## src/rtl/mem_stage.sv

```systemverilog
// EX/MEM pipeline register with a req/gnt/rvalid data-memory access engine.
// Optional misaligned-access trap enabled by defining MEM_ALIGN_CHECK_EN.
module mem_stage #(
    parameter int REG_AW = 5,
    parameter int ADDR_W = 32
) (
    input  logic              clk,
    input  logic              reset,
    input  logic              flush,
    input  logic              ex_valid,
    output logic              ex_ready,
    input  logic              ex_we,
    input  logic [REG_AW-1:0] ex_waddr,
    input  logic [31:0]       ex_wdata,
    input  logic [3:0]        ex_mem_op,
    input  logic [31:0]       ex_store_data,
    output logic              dmem_req,
    output logic              dmem_we,
    output logic [ADDR_W-1:0] dmem_addr,
    output logic [3:0]        dmem_be,
    output logic [31:0]       dmem_wdata,
    input  logic              dmem_gnt,
    input  logic              dmem_rvalid,
    input  logic [31:0]       dmem_rdata,
    output logic              mem_we,
    output logic [REG_AW-1:0] mem_waddr,
    output logic [31:0]       mem_wdata,
    output logic              mem_misalign
);
    localparam logic [3:0] OP_LB  = 4'd1;
    localparam logic [3:0] OP_LBU = 4'd2;
    localparam logic [3:0] OP_LH  = 4'd3;
    localparam logic [3:0] OP_LHU = 4'd4;
    localparam logic [3:0] OP_LW  = 4'd5;
    localparam logic [3:0] OP_SB  = 4'd6;
    localparam logic [3:0] OP_SH  = 4'd7;
    localparam logic [3:0] OP_SW  = 4'd8;

    typedef enum logic [1:0] {IDLE, REQ, RESP, DROP} state_t;
    state_t state, state_n;

    logic              is_mem, is_store, is_half, is_word, misalign, accept;
    logic [1:0]        a_raw, a_al;
    logic [ADDR_W-1:0] addr_al;
    logic [3:0]        be_n;
    logic [31:0]       wdata_n;

    // Held for the duration of a load so writeback can be formed on rvalid.
    logic [3:0]        r_op;
    logic [1:0]        r_a;
    logic              r_we;
    logic [REG_AW-1:0] r_waddr;

    assign ex_ready = (state == IDLE);
    assign accept   = ex_valid && ex_ready;

    always_comb begin
        is_mem   = (ex_mem_op >= OP_LB) && (ex_mem_op <= OP_SW);
        is_store = (ex_mem_op >= OP_SB) && (ex_mem_op <= OP_SW);
        is_half  = (ex_mem_op == OP_LH) || (ex_mem_op == OP_LHU) || (ex_mem_op == OP_SH);
        is_word  = (ex_mem_op == OP_LW) || (ex_mem_op == OP_SW);
        a_raw    = ex_wdata[1:0];
`ifdef MEM_ALIGN_CHECK_EN
        misalign = (is_half && a_raw[0]) || (is_word && (a_raw != 2'd0));
        a_al     = a_raw;
`else
        misalign = 1'b0;
        a_al     = is_word ? 2'd0 : (is_half ? {a_raw[1], 1'b0} : a_raw);
`endif
        addr_al      = ex_wdata[ADDR_W-1:0];
        addr_al[1:0] = a_al;
        if (is_word) begin
            be_n    = 4'hF;
            wdata_n = ex_store_data;
        end else if (is_half) begin
            be_n    = 4'b0011 << a_al;
            wdata_n = {2{ex_store_data[15:0]}};
        end else begin
            be_n    = 4'b0001 << a_al;
            wdata_n = {4{ex_store_data[7:0]}};
        end
    end

    function automatic logic [31:0] extract(input logic [3:0] op, input logic [1:0] a,
                                            input logic [31:0] d);
        logic [7:0]  b;
        logic [15:0] h;
        b = d[{a, 3'b000} +: 8];
        h = a[1] ? d[31:16] : d[15:0];
        case (op)
            OP_LB:   extract = {{24{b[7]}}, b};
            OP_LBU:  extract = {24'd0, b};
            OP_LH:   extract = {{16{h[15]}}, h};
            OP_LHU:  extract = {16'd0, h};
            default: extract = d;
        endcase
    endfunction

    always_ff @(posedge clk) begin
        if (reset) state <= IDLE;
        else       state <= state_n;
    end

    // A flush that coincides with gnt cannot recall a load's response, so it is drained.
    always_comb begin
        state_n = state;
        case (state)
            IDLE: if (accept && is_mem && !misalign && !flush) state_n = REQ;
            REQ: begin
                if (dmem_gnt) begin
                    if (dmem_we)    state_n = IDLE;
                    else if (flush) state_n = DROP;
                    else            state_n = RESP;
                end else if (flush) begin
                    state_n = IDLE;
                end
            end
            RESP: begin
                if (dmem_rvalid) state_n = IDLE;
                else if (flush)  state_n = DROP;
            end
            DROP: if (dmem_rvalid) state_n = IDLE;
            default: state_n = IDLE;
        endcase
    end

    always_ff @(posedge clk) begin
        if (reset) begin
            dmem_req     <= 1'b0;
            dmem_we      <= 1'b0;
            dmem_addr    <= '0;
            dmem_be      <= 4'd0;
            dmem_wdata   <= 32'd0;
            mem_we       <= 1'b0;
            mem_waddr    <= '0;
            mem_wdata    <= 32'd0;
            mem_misalign <= 1'b0;
            r_op         <= 4'd0;
            r_a          <= 2'd0;
            r_we         <= 1'b0;
            r_waddr      <= '0;
        end else begin
            mem_we       <= 1'b0;
            mem_misalign <= 1'b0;
            case (state)
                IDLE: begin
                    if (accept && !flush) begin
                        if (!is_mem) begin
                            mem_we    <= ex_we;
                            mem_waddr <= ex_waddr;
                            mem_wdata <= ex_wdata;
                        end else if (misalign) begin
                            mem_misalign <= 1'b1;
                        end else begin
                            dmem_req   <= 1'b1;
                            dmem_we    <= is_store;
                            dmem_addr  <= addr_al;
                            dmem_be    <= be_n;
                            dmem_wdata <= wdata_n;
                            r_op       <= ex_mem_op;
                            r_a        <= a_al;
                            r_we       <= ex_we;
                            r_waddr    <= ex_waddr;
                        end
                    end
                end
                REQ: if (dmem_gnt || flush) dmem_req <= 1'b0;
                RESP: begin
                    if (dmem_rvalid && !flush) begin
                        mem_we    <= r_we;
                        mem_waddr <= r_waddr;
                        mem_wdata <= extract(r_op, r_a, dmem_rdata);
                    end
                end
                default: ;
            endcase
        end
    end
endmodule

```

## config.mk

```make
export PLATFORM = asap7
export DESIGN_NAME = mem_stage
export DESIGN_NICKNAME = d
export VERILOG_FILES = /design/src/rtl/mem_stage.sv
export SDC_FILE = /design/constraint.sdc
export NUM_CORES = 1
export LEC_CHECK = 0
export ABC_AREA = 1
export CAP_MARGIN = 40
export CORE_MARGIN = 3
export CORE_UTILIZATION = 35
export CORNER = TC
export CTS_BUF_LIST = BUFx2_ASAP7_75t_R BUFx4_ASAP7_75t_R BUFx8_ASAP7_75t_R
export CTS_CLUSTER_SIZE = 30
export DETAILED_ROUTE_END_ITERATION = 16
export DONT_BUFFER_PORTS = 1
export GPL_ROUTABILITY_DRIVEN = 0
export HOLD_SLACK_MARGIN = 5.0
export PLACE_DENSITY = 0.57
export SLEW_MARGIN = 20
export SYNTH_ARGS = -nofsm -noshare
export SYNTH_HDL_FRONTEND = slang
export SYNTH_SLANG_ARGS = --single-unit
```

## constraint.sdc

```tcl
# times in ps, capacitances in fF
create_clock -name clk -period 400 [get_ports clk]
set_input_delay 40 -clock clk [delete_from_list [all_inputs] [get_ports clk]]
set_output_delay 40 -clock clk [all_outputs]
set_load 0.5 [all_outputs]
```

==> results of run 1 <==
==> synth_stat cells <==
| library cell | number |
|---|---|
| INVx2 | 5 |
| NOR3x1 | 1 |
| OA21x2 | 101 |
| DFFHQNx1 | 120 |
| NOR2x2 | 2 |
| BUFx4f | 2 |
| AND3x1 | 4 |
| INVx8 | 1 |
| AO21x1 | 113 |
| OAI21x1 | 53 |
| NOR2x1 | 37 |
| AND2x2 | 22 |
| AO22x1 | 1 |
| INVx1 | 142 |
| NAND2x1 | 82 |
| BUFx3 | 9 |
| AOI21x1 | 107 |
| TIELOx1 | 1 |
| OA211x2 | 7 |
| AOI211x1 | 2 |
| AND2x4 | 1 |
| NAND2x2 | 2 |
| OR3x1 | 2 |
| NAND3x1 | 8 |
| BUFx6f | 4 |
| BUFx2 | 47 |
==> layout by cell type, fill, tap and decap left out, types with 4 or more instances in the layout <==
cell type,n
BUFx2,278
INVx1,140
DFFHQNx1,120
AO21x1,113
AOI21x1,107
OA21x2,101
NAND2x1,82
OAI21x1,53
NOR2x1,37
AND2x2,22
BUFx8,21
INVx2,10
BUFx3,10
NAND3x1,8
OA211x2,7
BUFx6f,5
AND3x1,4
==> cells by family (layout without fill, tap and decap cells) <==
| kind of cell | after synthesis | count (layout) | synth area share |
|---|---|---|---|
| AOI/OAI and AO/OA | 384 | 384 | 0.394 |
| buffers and inverters | 210 | 471 | 0.115 |
| and+or+nand+nor | 161 | 161 | 0.148 |
| DFF | 120 | 120 | 0.343 |
| other | 1 | 1 | 0.000429 |
==> through the flow <==
stage                     instance area (µm²)   util  cells  hold slack (ps)
after floorplan                           102      -    876             48.8
after global placement                    102  0.358    952             49.8
after detailed placement                  102  0.359    953             50.0
after CTS                                 121  0.424   1180            -21.0
after global routing                      127  0.445   1261             5.36
final                                     127  0.445   1261             6.84
==> cell type report <==
type | instances | share of cell area
multi-input cells | 545 | 0.435
flip-flops and latches | 120 | 0.276
repair buffers | 293 | 0.173
inverters | 148 | 0.0527
clock buffers | 22 | 0.0290
well taps | 124 | 0.0285
clock inverters | 8 | 0.00449
tie cells | 1 | 0.000345
==> state kept, by name, indices dropped and copies added (netlist names), 2 cells and up <==
signal,flops
dmem_addr,32
dmem_be,4
dmem_wdata,32
mem_waddr,5
mem_wdata,32
r_op,4
r_waddr,5
state,2
==> path summary, 6_finish.rpt <==
check | startpoint | end
worst min register to register | dmem_req | dmem_req
worst max register to register | state[1] | dmem_be[1]
worst min-delay path | reset | dmem_be[2]
worst max-delay path | state[1] | dmem_be[1]
==> per-layer routing <==
metal | GRT usage | vias up | share of wire
M5 | 0.0310 | 0 | 0.058
M3 | 0.130 | 529 | 0.44
M7 | 0 | - | 0
M2 | 0.134 | 4454 | 0.34
M6 | 0 | 0 | 0
M1 | - | 3334 | -
M4 | 0.0606 | 124 | 0.16
==> power by group through the flow <==
stage | clock (mW) | combinational (mW) | sequential [mW]
global placement | 0 | 0.147 | 0.408
detailed placement | 0 | 0.148 | 0.408
global route | 0.342 | 0.215 | 0.397
finish | 0.326 | 0.203 | 0.397
floorplan | 0 | 0.138 | 0.406
CTS | 0.330 | 0.189 | 0.396
==> critical path, stage by stage, from the launching register on <==
cell      delay (ps)
DFFHQNx1          70
AND2x4            36
NAND2x1           23
INVx1             20
OAI21x1           16
BUFx6f            71
AOI21x1           40
NAND2x1           23
BUFx2             22
AOI21x1            9
BUFx2             23
==> results.py, run 1 <==
metrics = {
    "floorplan": {
        "die_h_um": 23.1,
        "die_area_um2": 532,
        "die_x_um": 23.1,
        "start_util": 0.358,
        "core_um2": 285,
        "placementRows": 62,
        "io_pins": 222,
    },
    "timing": {
        "skew_ps": 4.13,
        "fmax_ghz": 2.68,
        "worst_pin_slew_ps": 225,
        "report.final.slew_viol_count": 0,
        "finalSetupViolCount": 0,
        "period_needed_ps": 373,
        "period_share": 0.932,
        "setup_ws_ps": 27.1,
        "hold_viol_final": 0,
        "slew_headroom": 0.296,
        "setup_tns_ps": 0,
        "grt_setup_unrepaired": "false",
    },
    "drt": {
        "wire_per_inst_um": 2.61,
        "ant_nets": 0,
        "num_vias": 8441,
        "wirelength_um": 3290,
        "wirelength_m2_um": 1120,
        "dr_wl_m3_um": 1460,
        "drcViolationCount": 0,
        "wl_m4_um": 527,
        "first_pass_iters": 4,
        "drt-initial-drc-count": 110,
        "routed_via_density": 6.69,
    },
    "global_routing": {
        "grt_pass1_wl_um": 4620,
        "grt.total_usage": 0.0719,
        "grt_overflow": 0,
        "grt_max_degree": 107,
        "grt_pass1_vias": 7681,
    },
    "clock_tree": {
        "cts_sinks": 120,
        "cts_buffers": 17,
        "cts_tree": "built",
        "clock_tree.root_cell": "BUFx4",
        "postCtsSetupBuffers": 0,
        "h-tree-depth": 4,
        "cts-hold-fix-buffers": 197,
        "path_clk_slew_ps": 16,
        "clk_path_buf_depth": 2,
        "clock_latency_ps": 78,
    },
    "yosys": {
        "ys_ff_latch": 120,
        "synthCells": 876,
        "seq_area_frac_synth": 0.343,
        "yosys_warnings": 1,
        "synth_area_um2": 102,
        "synth.distinct_cells": 26,
        "synth_area_leaders": "DFFHQNx1, AOI21x1, OA21x2, AO21x1, NAND2x1",
        "syn_avg_cell_area_um2": 0.116,
        "synth_top_area_cell": "DFFHQNx1",
        "synthesis.nets": 988,
        "synth_top_area_frac": 0.343,
    },
    "critical_path": {
        "crit_fanout": 106,
        "critPathRequiredTime_ps": 476,
        "critPathCaptureType": "flip-flop",
        "critPathKind": "flip-flop to flip-flop",
        "reg2regPathDepth": 10,
        "worstSetupStartpointType": "flip-flop",
        "rrSetupSlack_ps": 27,
        "cp.arrival_ps": 449,
    },
    "layout": {
        "nNetsFinal": 1238,
        "nFillCells": 1508,
        "register_area_um2": 35.0,
        "drive_above_1_share": 0.410,
        "insertedDiodeCount": 0,
        "multi_input_area_um2": 55.2,
        "syn2layout_area_growth_pct": 24.4,
    },
    "pwr": {
        "ir_drop_mv": 2.23,
        "p_sw_mw": 0.263,
        "switching_share": 0.285,
        "leakage_nw": 114,
        "cellPowerDensity_mw_per_mm2": 7300,
        "pwr-share-clk": 0.352,
        "total_power_mw": 0.925,
        "combPwrFrac": 0.219,
        "pwr-share-seq": 0.429,
        "internal_power_mw": 0.662,
    },
    "min_path": {
        "min_path_cells": 2,
        "hold_path_class": "primary input to flip-flop",
    },
    "placed_design": {
        "dpl.hpwl_um": 2390,
        "portBuffers": 0,
        "dp_slack_ps": 56.5,
    },
    "run_status": {
        "status": "complete, no violations",
    },
    "flow_run": {
        "cap_violations": 0,
    },
}
No activity file was read; power rests on OpenSTA's default activity.
==> run 2: changes to the inputs <==
- CORE_UTILIZATION: 35 -> 64
- PLACE_DENSITY: 0.57 -> 0.88
==> results.py, run 2 (synthesis gave the netlist of run 1 again) <==
metrics = {
    "floorplan": {
        "core_um2": 153,
        "io_pins": 222,
        "die_area_um2": 347,
        "die_x_um": 18.6,
        "start_util": 0.667,
        "die_h_um": 18.6,
        "placementRows": 45,
    },
    "critical_path": {
        "cp_slowest_stage_delay_ps": 71,
        "worstSetupStartpointType": "flip-flop",
        "timing.rr.start": "state[1]",
        "crit_fanout": 106,
        "critPathKind": "flip-flop to flip-flop",
        "worstPathCellList": "AND2x4, NAND2x1, INVx1, OAI21x1, BUFx6f, OA21x2, BUFx2, OA21x2",
        "cpMostUsedCell": "OA21x2",
        "r2r_end": "dmem_addr[30]",
        "critPathCaptureType": "flip-flop",
        "critPathRequiredTime_ps": 465,
        "slowest_stage": "DFFHQNx1",
        "rrSetupSlack_ps": 19,
        "cp.arrival_ps": 445,
        "reg2regPathDepth": 8,
    },
    "timing": {
        "setup_tns_ps": 0,
        "period_share": 0.952,
        "report.final.slew_viol_count": 0,
        "finalSetupViolCount": 0,
        "worst_pin_slew_ps": 224,
        "hold_viol_final": 0,
        "fmax_ghz": 2.63,
        "skew_ps": 4.09,
        "timing.hold.ws_ps": 10.7,
        "slew_headroom": 0.300,
        "setup_ws_ps": 19.2,
        "period_needed_ps": 381,
        "grt_setup_unrepaired": "false",
    },
    "min_path": {
        "holdPathEnd": "state[0]",
        "holdCritStartpoint": "dmem_gnt",
        "hold_path_class": "primary input to flip-flop",
        "min_path_cells": 4,
    },
    "layout": {
        "syn2layout_area_growth_pct": 22.6,
        "insertedDiodeCount": 0,
        "mostFrequentLayoutCell": "BUFx2",
        "layout_common_cells": "BUFx2, INVx1, DFFHQNx1",
        "drive_above_1_share": 0.403,
        "nNetsFinal": 1225,
        "largestRegisters": "dmem_addr x32, dmem_wdata x32, mem_wdata x32",
        "nFillCells": 578,
    },
    "flow_run": {
        "cap_violations": 0,
    },
    "placed_design": {
        "dp_slack_ps": 61.5,
        "portBuffers": 0,
        "dpl.hpwl_um": 2170,
    },
    "pwr": {
        "cellPowerDensity_mw_per_mm2": 7560,
        "leakage_nw": 112,
        "total_power_mw": 0.945,
        "ir_drop_mv": 2.79,
    },
    "clock_tree": {
        "clock_tree.root_cell": "BUFx4",
        "clk_path_buf_depth": 2,
        "cts_buffers": 17,
        "h-tree-depth": 4,
        "cts_sinks": 120,
        "clock_latency_ps": 77,
        "cts_tree": "built",
        "postCtsSetupBuffers": 0,
        "path_clk_slew_ps": 16,
    },
    "drt": {
        "dr_wl_m3_um": 1600,
        "routed_via_density": 7.47,
        "wire_per_inst_um": 2.78,
        "wl_m4_um": 651,
        "ant_nets": 0,
        "num_vias": 9081,
        "wirelength_um": 3380,
        "first_pass_iters": 4,
        "drt-initial-drc-count": 145,
        "drcViolationCount": 0,
        "wirelength_m2_um": 856,
    },
    "global_routing": {
        "grt_pass1_wl_um": 4550,
        "grt_pass1_vias": 8067,
        "grt_max_degree": 107,
        "grt_overflow": 0,
        "grt.total_usage": 0.106,
    },
    "run_status": {
        "status": "complete, no violations",
    },
}
==> run 2: worst max-delay path by stage <==
stage                             from              to  slack [ps]  depth (start not counted)
final                         state[1]   dmem_addr[30]          19                          8
after global routing          state[1]  dmem_wdata[23]          10                          9
after CTS                 dmem_addr[1]   mem_wdata[29]          33                          9
after detailed placement      state[1]   dmem_wdata[5]          62                          7
after global placement        state[1]   dmem_addr[31]          67                          7
after floorplan               state[1]  dmem_wdata[10]         121                          8
==> run 2: timing repair <==
action | in CTS | in global routing
endpoints found under the setup margin | 0 | 0
endpoints found under the hold margin | 118 | 63
hold buffers | 190 | 78
==> run 2: stage by stage <==
| step | area (µm²) | utilization | std cells |
|---|---|---|---|
| finish | 125 | 0.817 | 1216 |
| global route | 125 | 0.817 | 1216 |
| CTS | 119 | 0.780 | 1138 |
| detailed placement | 101 | 0.659 | 916 |
| global placement | 100 | 0.657 | 914 |
| floorplan | 102 | - | 876 |
==> run 2: where the power goes <==
| group | leakage [nW] | internal (mW) | switching (mW) |
|---|---|---|---|
| clock | 6.05 | 0.191 | 0.152 |
| combinational | 79.5 | 0.0928 | 0.112 |
| sequential | 26.7 | 0.386 | 0.0114 |
| total | 112 | 0.670 | 0.276 |
==> run 2: routing by layer <==
metal,part of all wire,global-route usage
M7,0,0
M6,0,0
M5,0.080,0.0576
M4,0.19,0.0782
M3,0.47,0.205
M2,0.25,0.181
==> run 2: layout make-up <==
cell class,count,area [µm²],area share
clock buffers,22,3.78,0.0302
flip-flops and latches,120,35.0,0.280
inverters,148,6.66,0.0533
multi-input cells,545,55.2,0.442
tie cells,1,0.0437,0.000350
clock inverters,10,0.816,0.00653
repair buffers,280,20.9,0.167
well taps,90,2.62,0.0210
==> run 2: critical path: cells and delay by family (launching register included) <==
family	cells	cell delay [ps]
compound gates	3	88
flops	1	71
simple gates	2	60
buf+inv	3	102
